[src/rtl/pipeline_pkg.sv]
// Shared pipeline constants: ALU control codes, forwarding selects and the
// control-bit bundle carried down the pipeline registers.
package pipeline_pkg;

   typedef enum logic [3:0] {
      ALU_AND     = 4'b0000,
      ALU_OR      = 4'b0001,
      ALU_ADD     = 4'b0010,
      ALU_SUB     = 4'b0110,
      ALU_SLT     = 4'b0111,
      ALU_NOR     = 4'b1100,
      ALU_ILLEGAL = 4'b1111
   } alu_op_e;

   localparam logic [1:0] FWD_REG   = 2'b00;
   localparam logic [1:0] FWD_EXMEM = 2'b10;
   localparam logic [1:0] FWD_MEMWB = 2'b01;

   typedef struct packed {
      logic reg_write;
      logic mem_read;
      logic mem_write;
      logic mem_to_reg;
      logic branch;
   } ctrl_t;

   localparam ctrl_t CTRL_NONE = '0;

endpackage

[src/rtl/alu_core.sv]
// Combinational MIPS ALU: result, zero, signed overflow (ADD/SUB only) and
// an illegal-code flag that forces the result to zero.
module alu_core
   import pipeline_pkg::*;
#(
   parameter int DATA_W = 32
) (
   input  logic [DATA_W-1:0] a,
   input  logic [DATA_W-1:0] b,
   input  logic [3:0]        alu_ctrl,
   output logic [DATA_W-1:0] result,
   output logic              zero,
   output logic              ovf,
   output logic              illegal
);

   logic [DATA_W-1:0] sum;
   logic [DATA_W-1:0] diff;
   logic              sa;
   logic              sb;

   assign sum  = a + b;
   assign diff = a - b;
   assign sa   = a[DATA_W-1];
   assign sb   = b[DATA_W-1];

   always_comb begin
      result  = '0;
      ovf     = 1'b0;
      illegal = 1'b0;
      case (alu_ctrl)
         ALU_AND: result = a & b;
         ALU_OR:  result = a | b;
         ALU_NOR: result = ~(a | b);
         ALU_ADD: begin
            result = sum;
            ovf    = (sa == sb) && (sum[DATA_W-1] != sa);
         end
         ALU_SUB: begin
            result = diff;
            ovf    = (sa != sb) && (diff[DATA_W-1] != sa);
         end
         // Direct signed compare, so a wrapped a-b cannot flip the answer.
         ALU_SLT: result = {{(DATA_W-1){1'b0}}, ($signed(a) < $signed(b))};
         default: illegal = 1'b1;
      endcase
   end

   assign zero = (result == '0);

endmodule

[src/rtl/ex_stage_alu_reg.sv]
// MIPS execute stage: operand forwarding, ALU, and the EX/MEM pipeline register
// with flush-over-stall handling.
module ex_stage_alu_reg
   import pipeline_pkg::*;
#(
   parameter int DATA_W = 32,
   parameter int REG_AW = 5
) (
   input  logic              clk,
   input  logic              rst_n,
   input  logic [3:0]        alu_ctrl,
   input  logic              id_ex_valid,
   input  logic [DATA_W-1:0] rs_data,
   input  logic [DATA_W-1:0] rt_data,
   input  logic [DATA_W-1:0] imm_ext,
   input  logic              alu_src,
   input  logic [1:0]        fwd_a,
   input  logic [1:0]        fwd_b,
   input  logic [DATA_W-1:0] ex_mem_fwd,
   input  logic [DATA_W-1:0] mem_wb_fwd,
   input  logic [REG_AW-1:0] rd_in,
   input  logic              reg_write_in,
   input  logic              mem_read_in,
   input  logic              mem_write_in,
   input  logic              mem_to_reg_in,
   input  logic              branch_in,
   input  logic              stall,
   input  logic              flush,
   output logic              ex_mem_valid,
   output logic [DATA_W-1:0] ex_mem_result,
   output logic              ex_mem_zero,
   output logic              ex_mem_ovf,
   output logic              ex_mem_illegal,
   output logic [DATA_W-1:0] ex_mem_store_data,
   output logic [REG_AW-1:0] ex_mem_rd,
   output logic              ex_mem_reg_write,
   output logic              ex_mem_mem_read,
   output logic              ex_mem_mem_write,
   output logic              ex_mem_mem_to_reg,
   output logic              ex_mem_branch
);

   logic [DATA_W-1:0] op_a;
   logic [DATA_W-1:0] fwd_b_val;
   logic [DATA_W-1:0] op_b;
   logic [DATA_W-1:0] alu_result;
   logic              alu_zero;
   logic              alu_ovf;
   logic              alu_illegal;
   ctrl_t             ctrl_in;

   logic              valid_d,   valid_q;
   logic [DATA_W-1:0] result_d,  result_q;
   logic              zero_d,    zero_q;
   logic              ovf_d,     ovf_q;
   logic              illegal_d, illegal_q;
   logic [DATA_W-1:0] store_d,   store_q;
   logic [REG_AW-1:0] rd_d,      rd_q;
   ctrl_t             ctrl_d,    ctrl_q;

   // Code 11 aliases to EX/MEM: it is the most recent producer.
   always_comb begin
      op_a = ex_mem_fwd;
      case (fwd_a)
         FWD_REG:   op_a = rs_data;
         FWD_MEMWB: op_a = mem_wb_fwd;
         default:   op_a = ex_mem_fwd;
      endcase
   end

   always_comb begin
      fwd_b_val = ex_mem_fwd;
      case (fwd_b)
         FWD_REG:   fwd_b_val = rt_data;
         FWD_MEMWB: fwd_b_val = mem_wb_fwd;
         default:   fwd_b_val = ex_mem_fwd;
      endcase
   end

   assign op_b = alu_src ? imm_ext : fwd_b_val;

   alu_core #(.DATA_W(DATA_W)) u_alu (
      .a        (op_a),
      .b        (op_b),
      .alu_ctrl (alu_ctrl),
      .result   (alu_result),
      .zero     (alu_zero),
      .ovf      (alu_ovf),
      .illegal  (alu_illegal)
   );

   assign ctrl_in = '{reg_write:  reg_write_in,
                      mem_read:   mem_read_in,
                      mem_write:  mem_write_in,
                      mem_to_reg: mem_to_reg_in,
                      branch:     branch_in};

   always_comb begin
      valid_d   = valid_q;
      result_d  = result_q;
      zero_d    = zero_q;
      ovf_d     = ovf_q;
      illegal_d = illegal_q;
      store_d   = store_q;
      rd_d      = rd_q;
      ctrl_d    = ctrl_q;
      if (flush || !stall) begin
         result_d  = alu_result;
         zero_d    = alu_zero;
         ovf_d     = alu_ovf;
         illegal_d = alu_illegal;
         store_d   = fwd_b_val;
         rd_d      = rd_in;
         if (flush || !id_ex_valid) begin
            valid_d = 1'b0;
            ctrl_d  = CTRL_NONE;
         end else begin
            valid_d = 1'b1;
            ctrl_d  = ctrl_in;
            // An illegal op must not touch architectural state.
            if (alu_illegal) begin
               ctrl_d.reg_write = 1'b0;
               ctrl_d.mem_read  = 1'b0;
               ctrl_d.mem_write = 1'b0;
            end
         end
      end
   end

   always_ff @(posedge clk or negedge rst_n) begin
      if (!rst_n) begin
         valid_q   <= 1'b0;
         result_q  <= '0;
         zero_q    <= 1'b0;
         ovf_q     <= 1'b0;
         illegal_q <= 1'b0;
         store_q   <= '0;
         rd_q      <= '0;
         ctrl_q    <= CTRL_NONE;
      end else begin
         valid_q   <= valid_d;
         result_q  <= result_d;
         zero_q    <= zero_d;
         ovf_q     <= ovf_d;
         illegal_q <= illegal_d;
         store_q   <= store_d;
         rd_q      <= rd_d;
         ctrl_q    <= ctrl_d;
      end
   end

   assign ex_mem_valid      = valid_q;
   assign ex_mem_result     = result_q;
   assign ex_mem_zero       = zero_q;
   assign ex_mem_ovf        = ovf_q;
   assign ex_mem_illegal    = illegal_q;
   assign ex_mem_store_data = store_q;
   assign ex_mem_rd         = rd_q;
   assign ex_mem_reg_write  = ctrl_q.reg_write;
   assign ex_mem_mem_read   = ctrl_q.mem_read;
   assign ex_mem_mem_write  = ctrl_q.mem_write;
   assign ex_mem_mem_to_reg = ctrl_q.mem_to_reg;
   assign ex_mem_branch     = ctrl_q.branch;

endmodule

[config.mk]
export PLATFORM = ihp-sg13g2
export DESIGN_NAME = ex_stage_alu_reg
export DESIGN_NICKNAME = d
export VERILOG_FILES = /design/src/rtl/pipeline_pkg.sv /design/src/rtl/alu_core.sv /design/src/rtl/ex_stage_alu_reg.sv
export SDC_FILE = /design/constraint.sdc
export NUM_CORES = 1
export LEC_CHECK = 0
export BUFFER_PORTS_ARGS = -buffer_cell sg13g2_buf_4
export CAP_MARGIN = 20
export CORE_MARGIN = 24
export CORE_UTILIZATION = 52
export CTS_CLUSTER_DIAMETER = 80
export CTS_CLUSTER_SIZE = 8
export DETAILED_ROUTE_END_ITERATION = 7
export GPL_ROUTABILITY_DRIVEN = 0
export GPL_TIMING_DRIVEN = 0
export PLACE_DENSITY = 0.8
export SKIP_CTS_REPAIR_TIMING = 1
export SLEW_MARGIN = 20
export SYNTH_ARGS = -nofsm -noshare
export SYNTH_HDL_FRONTEND = slang
export SYNTH_SLANG_ARGS = --single-unit
export TNS_END_PERCENT = 100
[constraint.sdc]
create_clock -name clk -period 3.3 [get_ports clk]
set_clock_uncertainty 0.1 [all_clocks]
set_input_delay 0.33 -clock clk [delete_from_list [all_inputs] [get_ports clk]]
set_output_delay 0.33 -clock clk [all_outputs]
set_load 0.01 [all_outputs]
Yosys cells after proc, flatten, opt, wreduce, memory -nomap -nowiden:

Index checks and enable logic that the tools add are counted.

* register bits: 78
* input bits: 184
* word-level logic and storage cells: 49

* $add $sub $neg: 2
* magnitude comparators: 1
* eq/ne operators: 11
* multiplexer cells: 9
* bitwise gates (word level): 3
* reductions and logical operators: 11

Operator list (number)
* 32-bit case mux with 6 select lines: 1
* 32-bit case mux with 2 select lines: 2
* 32-bit adder: 1
* 32-bit bitwise AND: 1
* 32-bit zero test: 1
* 32-bit less-than comparator: 1
* 32-bit 2-to-1 mux: 1
* 32-bit inverter: 1
* 32-bit OR: 1
* 32-bit subtractor: 1
* 4-bit by 3-bit == test with 1-bit output (second input constant): 2
* 6-bit OR reduction: 1
* 5-bit 2-to-1 mux: 1
* 2-bit by 1-bit == test with 1-bit output (second input constant): 2
* 4-bit by 1-bit == test with 1-bit output (second input constant): 1
* 4-bit by 2-bit == test with 1-bit output (second input constant): 1
* 4-bit == test (second input constant): 1
* 2-bit zero test: 2
* 4-bit zero test: 1
* 3-bit 2-to-1 mux: 1
* 1-bit inequality test: 3
* 1-bit logical AND: 2
* 1-bit zero test: 2
* 1-bit logical OR: 2
* other kinds (3): 4

Logic depth before layout (Yosys ltp):

Gate-level depths: netlist (run 1).

* depth after elaboration: 7
* mapped depth: 26

Modules after synthesis:

Synthesis (run 1) repeated with hierarchy kept, for this count alone.

* cells, all modules: 1495
* area, all modules: 17903.2 µm²

By module, submodules not included
* alu_core: instances 1, cells each 959, area each 9143.4 µm²
* ex_stage_alu_reg: instances 1, cells each 536, area each 8759.8 µm²

Worst setup path after synthesis (run 1):

No wires, ideal clock.

* kind: input to register
* from: input port fwd_a[0]
* to: register zero_q, in the netlist ex_mem_zero
* library setup time: 0.128 ns
* arrival: 3.231 ns
* required time: 3.072 ns
* path slack: -0.159 ns
* stages: 24
* cell sequence: buf_8 > mux2_1 > a21oi_1 > nand3b_1 > a221oi_1 > o21ai_1 > a221oi_1 > buf_4 > o21ai_1 > a221oi_1 > buf_4 > nand3b_1 > buf_4 > a221oi_1 > buf_2 > or3_1 > buf_8 > a22oi_1 > nor3_1 > nor4_1 > xnor2_1 > a221oi_1 > nand3_1 > o21ai_1

* word-level cells in the longest chain between the ends: 6

Ends and longest elaborated chain
* from (decl): line ex_stage_alu_reg.sv:17 `input logic [1:0] fwd_a,`
* 2-bit by 1-bit == test with 1-bit output / 2-bit zero test (equally long branches): line ex_stage_alu_reg.sv:64 `case (fwd_a)`
* 32-bit case mux with 2 select lines *: line ex_stage_alu_reg.sv:64
* parallel branches: the longest is 2 deep, another holds 32-bit subtractor
* 32-bit case mux with 6 select lines *: line alu_core.sv:31 `case (alu_ctrl)`
* 32-bit zero test *: line alu_core.sv:49 `assign zero = (result == '0);`
* to (signal assigned): line ex_stage_alu_reg.sv:143 `zero_q <= zero_d;`
* to (decl): line ex_stage_alu_reg.sv:54 `logic zero_d, zero_q;`

Every way passes the cells marked *.
A chain may end at the register's enable or synchronous reset.

Worst setup path after layout (run 1):

* from: input port fwd_b[1]
* to: register zero_q, in the netlist ex_mem_zero

* word-level cells in the longest chain between the ends: 7

Ends and longest elaborated chain
* from (decl): line ex_stage_alu_reg.sv:18 `input logic [1:0] fwd_b,`
* 2-bit by 1-bit == test with 1-bit output / 2-bit zero test (equally long branches): line ex_stage_alu_reg.sv:73 `case (fwd_b)`
* 32-bit case mux with 2 select lines *: line ex_stage_alu_reg.sv:73
* 32-bit 2-to-1 mux *: line ex_stage_alu_reg.sv:80 `assign op_b = alu_src ? imm_ext : fwd_b_val;`
* parallel branches: the longest is 2 deep, another holds 32-bit subtractor
* 32-bit case mux with 6 select lines *: line alu_core.sv:31
* 32-bit zero test *: line alu_core.sv:49

Marked as above.

==> results.cfg, run 1 <==
[placed_design]
io_buffer_count = 254
place_ws_ns = -1.61
dp_hpwl_um = 47800

[die]
ios = 262
core_region_area_um2 = 32000
die_width_um = 228
die_h_um = 228
dieArea_um2 = 52100
nWellTaps = 0
rows = 47
initial_utilization_pct = 52.9

[sta]
layout_worst_path_cycle_share_pct = 111
final.setup.tns_ns = -1.54
fin_ws_ns = -0.371
drv_fanout = 1
slew_headroom_pct = 83.0
hold_ws_ns = 0.111
min_period_ns = 3.67
tightest_slew_ns = 0.425
hold_viol_final = 0
finalMaxSlewViolations = 0
fmax_mhz = 272
setup_violations = 8
rsz0062_at_grt = yes

[layout]
drive_above_1_share_pct = 22.6
fillers = 1518
nets = 2063
final_common_cell = buf_4
final_util_pct = 75.1
syn_to_final_growth_pct = 42.0
antenna_cells = 0
final_cell_mix = buf_4 (271), buf_1 (238), nand2_1 (178)

[critical_path]
timing.reg2reg.worst_path_depth = 2
cp_num_buf_inv = 10
path_class = input port to flop
regToRegEndpoint = ex_mem_store_data[6]
crit_top_cell = buf_16
cp_top_family = compound AO/OA/AOI/OAI gates
r2r_slack_ns = 2.69
critPathRequiredTime_ns = 3.37
critPathMaxFanout = 8
critPathMaxStageDelay_ns = 0.27
cp_slowest_cell = a221oi_1
endpoint_kind = flop
r2r-start = ex_mem_store_data[6]
startpoint_type = input port
arrival_ns = 3.74
cp-startpoint = fwd_b[1]

[route]
antenna_left = 0
wl_metal2_um = 27900
wl_metal4_um = 5940
wl_metal3_um = 25300
wl_per_cell_um = 31.6
wl_um = 59300
drc = 0
first_iter_violations = 988
vias = 12600
drtPass1Iterations = 5
via_per_inst = 6.73

[min_path]
hp-start = mem_read_in
whs_endpoint = ex_mem_mem_read
hold_class = input port to flop
whs_path_depth = 3

[cts]
cts_tree = built
cts.path.max_buffers = 2
clk_pin_slew_ns = 0.03
insertion_delay_ns = 0.30
clockRootBuffer = buf_8
htreeDepth = 4
cts.sinks = 78
numCtsBuffers = 17

[logic_synthesis]
ys_ff_latch = 78
syn_area_um2 = 16900
synth_area_leaders = dfrbpq_1 (23%), mux2_1 (11%), o21ai_1 (9.1%), a21oi_1 (8.1%), nand2_1 (7.9%)
synth_area_leader_cell = dfrbpq_1
yosysWarnings = 1
syn-num-nets = 1582
synth_top_cell_area_share_pct = 22.6
yosysSeqAreaShare_pct = 22.6
syn_avg_cell_area_um2 = 12.1
ys_types = 38
postSynthCellCount = 1398
synthFlopType = dfrbpq_1

[power]
power.leakage_nw = 703
finalPower_mw = 3.96
powerDensity_nw_per_um2 = 165
ir_drop_uv = 3240

[global_route]
grt_antenna_before_repair = 0
grt_pass1_wl_um = 83200
grt_overflow = 0
grt_pass1_vias = 11600
grt_use_total_pct = 14.0
grt_max_degree = 17

[job]
maxCapViolCount = 0

[run_status]
violations = max-fanout violations, negative setup slack
outcome = finished, violations left
[worst max path at each step]
stage               slack, ns  cells past startpoint          end
finish                  -0.37                     27  ex_mem_zero
global route            -0.52                     27  ex_mem_zero
CTS                     -1.29                     28  ex_mem_zero
detailed placement      -1.61                     28  ex_mem_zero
global placement        -0.71                     24  ex_mem_zero
floorplan               -0.07                     25  ex_mem_zero
[per-stage QoR]
stage,area (µm²),instances
after global placement,20700,1652
after floorplan,17000,1398
after detailed placement,21400,1745
after global routing,24000,1879
after CTS,22100,1764
final,24000,1879
[worst reg2reg max path, stage delays in order (launching register included)]
cell and delay (ns):
dfrbpq_1 0.20, nor2_1 0.06, a21oi_1 0.11
[metal layers]
| layer | vias up | track usage (%) | share of wire, % |
|---|---|---|---|
| Metal1 | 5950 | - | - |
| Metal2 | 5863 | 34.8 | 47 |
| Metal3 | 823 | 22.0 | 43 |
| Metal4 | 12 | 0.754 | 10 |
| Metal5 | - | 0 | 0.13 |
[synth_stat cells, types with 42 or more instances]
master,n
inv_1,44
nand2b_1,68
nor2_1,112
and2_1,48
buf_1,78
nand2_1,183
o21ai_1,169
mux2_1,100
a21oi_1,151
a21o_1,50
a221oi_1,42
dfrbpq_1,78
nand3_1,42
[final cells by class]
type                       instances  area (µm²)  area share [%]
buffer                           109        1330            5.53
clock buffer                      17         749            3.12
clock inverter                     2        10.9          0.0453
inverter                          45         252            1.05
multi-input combinational       1158       12000            49.9
sequential                        78        3820            15.9
timing repair buffer             470        5880            24.5
[cell families after synthesis]
logic type	share of synthesized area [%]
xor+xnor	1.72
compound gates	26.9
buf+inv	8.05
simple gates	29.8
flops	22.6
mux	11.0
[power by group]
part | internal, mW | switching (mW) | total, mW
clock network | 0.727 | 0.347 | 1.07
registers | 1.39 | 0.0375 | 1.43
logic | 0.703 | 0.757 | 1.46
total | 2.82 | 1.14 | 3.96
Note: power is estimated with default switching activity, not from simulation.
==> inputs of run 2 (changes only) <==
==> constraint.sdc (replaced) <==
create_clock -name clk -period 3.3 [get_ports clk]
set_clock_uncertainty 0.1 [all_clocks]
set_input_delay 0.66 -clock clk [delete_from_list [all_inputs] [get_ports clk]]
set_output_delay 0.66 -clock clk [all_outputs]
set_load 0.01 [all_outputs]
==> run 2 against run 1 <==
The flow still finishes with violations (max-fanout violations, negative setup slack). Cell count is 0.27% higher. Hold slack better by 0.072 ns. Setup slack worse by 0.34 ns. Die area stayed put. Core utilization is 0.41 points higher. Clock power hardly changed. Fmax is 8.4% lower. Sequential power hardly changed. First-iteration DRC count is 2.5% higher. Critical path type unchanged. Largest cell class unchanged.
==> results.cfg, run 2 (synthesis results as in run 1) <==
[route]
antenna_left = 0
wl_um = 58900
wl_metal3_um = 24800
drtPass1Iterations = 5
wl_metal4_um = 5870
wl_per_cell_um = 31.3
wl_metal2_um = 28000
first_iter_violations = 1013
vias = 12700
drc = 0
highest_layer = Metal5
via_per_inst = 6.71

[die]
die_h_um = 228
rows = 47
ios = 262
core_region_area_um2 = 32000
initial_utilization_pct = 52.9
nWellTaps = 0
dieArea_um2 = 52100
die_width_um = 228

[cts]
htreeDepth = 4
cts_tree = built
numCtsBuffers = 17
clk_pin_slew_ns = 0.03
cts.sinks = 78
cts.path.max_buffers = 2
insertion_delay_ns = 0.30
clockRootBuffer = buf_8

[layout]
nets = 2068
drive_above_1_share_pct = 22.8
final_common_cell = buf_4
antenna_cells = 0
fillers = 1494
register_area_um2 = 3820
final_cell_mix = buf_4 (272), buf_1 (243), nand2_1 (176)
multi_input_area_um2 = 12000
final_util_pct = 75.5
syn_to_final_growth_pct = 42.8

[sta]
tightest_slew_ns = 0.416
hold_ws_ns = 0.184
min_period_ns = 4.01
fin_ws_ns = -0.707
fmax_mhz = 250
drv_fanout = 1
finalMaxSlewViolations = 0
layout_worst_path_cycle_share_pct = 121
rsz0062_at_grt = yes
hold_viol_final = 0
slew_headroom_pct = 83.4
setup_violations = 15

[min_path]
hold_class = flop to flop
whs_path_depth = 2
whs_endpoint = ex_mem_store_data[23]
hp-start = ex_mem_store_data[23]

[placed_design]
io_buffer_count = 254
place_ws_ns = -1.98
dp_hpwl_um = 47300

[critical_path]
endpoint_kind = flop
critPathRequiredTime_ns = 3.37
regToRegEndpoint = ex_mem_mem_to_reg
r2r-start = ex_mem_mem_to_reg
critPathMaxFanout = 8
startpoint_type = input port
path_class = input port to flop
r2r_slack_ns = 2.69
timing.reg2reg.worst_path_depth = 2
arrival_ns = 4.08

[power]
finalPower_mw = 3.97
powerDensity_nw_per_um2 = 164
power.leakage_nw = 701
ir_drop_uv = 3480

[global_route]
grt_use_total_pct = 14.0
grt_pass1_wl_um = 82900
grt_max_degree = 17
grt_antenna_before_repair = 0
grt_pass1_vias = 11600
grt_overflow = 0

[run_status]
outcome = finished, violations left
violations = max-fanout violations, negative setup slack

[job]
maxCapViolCount = 0
==> run 2: cell count changes in the layout (fill, tap and decap cells not counted), moves of 3 or more <==
cell | before | now
a21oi_1 | 136 | 132
a21oi_2 | 19 | 23
buf_1 | 238 | 243
buf_2 | 36 | 31
buf_8 | 16 | 19
==> run 2: power by group <==
group	total, mW	internal (mW)	switching (mW)
registers	1.43	1.39	0.0385
clock network	1.07	0.727	0.340
logic	1.48	0.717	0.757
==> run 2: worst max-delay path, stage by stage <==
cell,delay [ns]
buf_16,0.06
buf_16,0.07
buf_16,0.07
buf_1,0.07
mux2_1,0.13
mux2_1,0.15
buf_8,0.11
a21oi_1,0.12
mux2_1,0.15
o21ai_1,0.09
nand3_1,0.17
a221oi_1,0.22
buf_2,0.15
o21ai_1,0.13
a221oi_1,0.29
o21ai_1,0.16
or3_1,0.17
a221oi_1,0.22
buf_1,0.13
or3_2,0.11
nand2_2,0.07
a221oi_1,0.15
and3_1,0.17
nand4_1,0.15
o21ai_1,0.11
==> run 2: cell type report <==
type,count,area share (%)
inverter,45,1.05
clock inverter,2,0.0451
buffer,105,5.49
sequential,78,15.8
clock buffer,17,3.10
multi-input combinational,1158,49.6
timing repair buffer,479,24.8
==> run 2: worst max-delay path by stage <==
stage / to / slack [ns] / startpoint
final: ex_mem_zero / -0.71 / fwd_a[0]
after global routing: ex_mem_zero / -0.81 / fwd_a[0]
after CTS: ex_mem_zero / -1.65 / fwd_b[1]
after detailed placement: ex_mem_zero / -1.98 / fwd_b[1]
after global placement: ex_mem_zero / -1.07 / fwd_a[0]
after floorplan: ex_mem_zero / -0.40 / fwd_b[0]
==> run 2: metrics by stage <==
step / instances / cell area (µm²) / setup TNS [ns]
after floorplan: 1398 / 17000 / -1.77
after global placement: 1652 / 20700 / -9.98
after detailed placement: 1743 / 21400 / -30.37
after CTS: 1762 / 22100 / -19.63
after global routing: 1884 / 24100 / -7.31
final: 1884 / 24100 / -5.38
==> run 2: metal layers <==
layer / track usage (%) / vias to the layer above
Metal1: - / 5980
Metal2: 34.4 / 5878
Metal3: 21.8 / 769
Metal4: 1.21 / 24
Metal5: 0 / -
==> inputs of run 3 (changes only) <==
Settings changed: CORE_UTILIZATION 52 to 29, PLACE_DENSITY 0.8 to default.
==> run 3 against run 2 <==
The flow still finishes with violations (max-fanout violations, negative setup slack). Core utilization decreased by 33 points. Clock power is essentially flat. Hold slack better by 0.0046 ns. Power is 1.3% higher. Critical endpoint unchanged. Clock-buffer cell count unchanged.
==> results.cfg, run 3 (synthesis results as in run 1) <==
[cts]
cts.sinks = 78
clockRootBuffer = buf_8
cts_tree = built
numCtsBuffers = 17
clk_pin_slew_ns = 0.03
cts.path.max_buffers = 2
htreeDepth = 4
insertion_delay_ns = 0.31

[layout]
multi_input_area_um2 = 12000
drive_above_1_share_pct = 21.6
final_cell_mix = buf_1 (284), buf_4 (269), nand2_1 (180)
instances_no_fill = 1921
final_area_um2 = 24200
register_area_um2 = 3820
final_common_cell = buf_1
syn_to_final_growth_pct = 43.3
fillers = 3646
antenna_cells = 0
nets = 2105

[global_route]
grt_max_degree = 17
grt_use_total_pct = 9.46
grt_pass1_wl_um = 89100
grt_overflow = 0
grt_antenna_before_repair = 0
grt_pass1_vias = 11600

[sta]
fmax_mhz = 253
drv_fanout = 1
min_period_ns = 3.95
hold_viol_final = 0
tightest_slew_ns = 0.371
layout_worst_path_cycle_share_pct = 120
finalMaxSlewViolations = 0
slew_headroom_pct = 85.2
rsz0062_at_grt = yes
hold_ws_ns = 0.188
setup_violations = 17
fin_ws_ns = -0.647

[critical_path]
endpoint_kind = flop
critPathRequiredTime_ns = 3.38
startpoint_type = input port
critPathMaxFanout = 8
arrival_ns = 4.03
path_class = input port to flop

[route]
first_iter_violations = 851
vias = 12700
wl_per_cell_um = 34.0
via_per_inst = 6.59
antenna_left = 0
wl_um = 65400
drc = 0
drtPass1Iterations = 6

[placed_design]
dpl_cell_area_um2 = 21400
io_buffer_count = 254
dp_hpwl_um = 53500
place_ws_ns = -2.03
post-place-cells = 1745

[run_status]
outcome = finished, violations left
violations = max-fanout violations, negative setup slack

[job]
maxCapViolCount = 0

[power]
ir_drop_uv = 5530
power.leakage_nw = 2250
powerDensity_nw_per_um2 = 166

[die]
die_width_um = 289
ios = 262
initial_utilization_pct = 29.4
core_region_area_um2 = 57500
die_h_um = 289
nWellTaps = 0
rows = 63
dieArea_um2 = 83800

[min_path]
hold_class = flop to flop
-- run 3: cell types whose count changed in the layout (fill, tap and decap cells not counted), sizes merged --
cell,delta
buf,+37
-- run 3: cell type report --
type | instances | area share (%)
sequential | 78 | 15.8
clock inverter | 2 | 0.0449
inverter | 45 | 1.04
clock buffer | 17 | 3.09
timing repair buffer | 509 | 25.2
buffer | 112 | 5.44
multi-input combinational | 1158 | 49.4
-- run 3: power by group --
part           switching, mW  internal, mW  total [mW]
clock network          0.372         0.728        1.10
registers             0.0374          1.39        1.42
logic                  0.781         0.713        1.49
-- run 3: metrics by stage --
stage | TNS, ns | utilization [%] | power (mW)
2_1_floorplan | -1.77 | - | 2.20
3_3_place_gp | -11.12 | 36.0 | 2.68
3_5_place_dp | -37.69 | 37.2 | 2.73
4_1_cts | -25.33 | 38.5 | 3.85
5_1_grt | -8.55 | 42.1 | 4.20
6_report | -5.71 | 42.1 | 4.02
-- run 3: routing by layer --
layer	track usage [%]	wire, µm
Metal2	21.8	30800
Metal3	16.5	30500
Metal4	0.0560	3960
Metal5	0	126
-- run 3: critical path, cell delays in order --
cell and delay, ns:
buf_16 0.05, buf_16 0.06, buf_16 0.07, mux2_1 0.17
a21oi_2 0.11, nand3_1 0.13, a221oi_1 0.24, o21ai_1 0.17
a221oi_1 0.19, buf_4 0.14, o21ai_1 0.10, buf_1 0.10
buf_1 0.07, buf_1 0.06, buf_1 0.08, buf_1 0.08
a22oi_1 0.10, nand2_1 0.08, o21ai_1 0.07, xnor2_1 0.11
a221oi_1 0.23, nand4_1 0.23, nor4_2 0.14, nand4_1 0.15
nor4_2 0.14, nand4_1 0.16, o21ai_1 0.11
-- run 3: final timing paths --
check	from	endpoint	slack, ns	depth (start not counted)
min in group asynchronous	rst_n	ex_mem_store_data[20]	0.72	2
hold / removal	ex_mem_store_data[13]	ex_mem_store_data[13]	0.19	2
hold reg to reg	ex_mem_store_data[13]	ex_mem_store_data[13]	0.19	2
setup reg to reg	ex_mem_result[13]	ex_mem_result[13]	2.71	1
setup / recovery	fwd_a[0]	ex_mem_zero	-0.65	27
max in group asynchronous	rst_n	ex_mem_result[2]	1.43	6
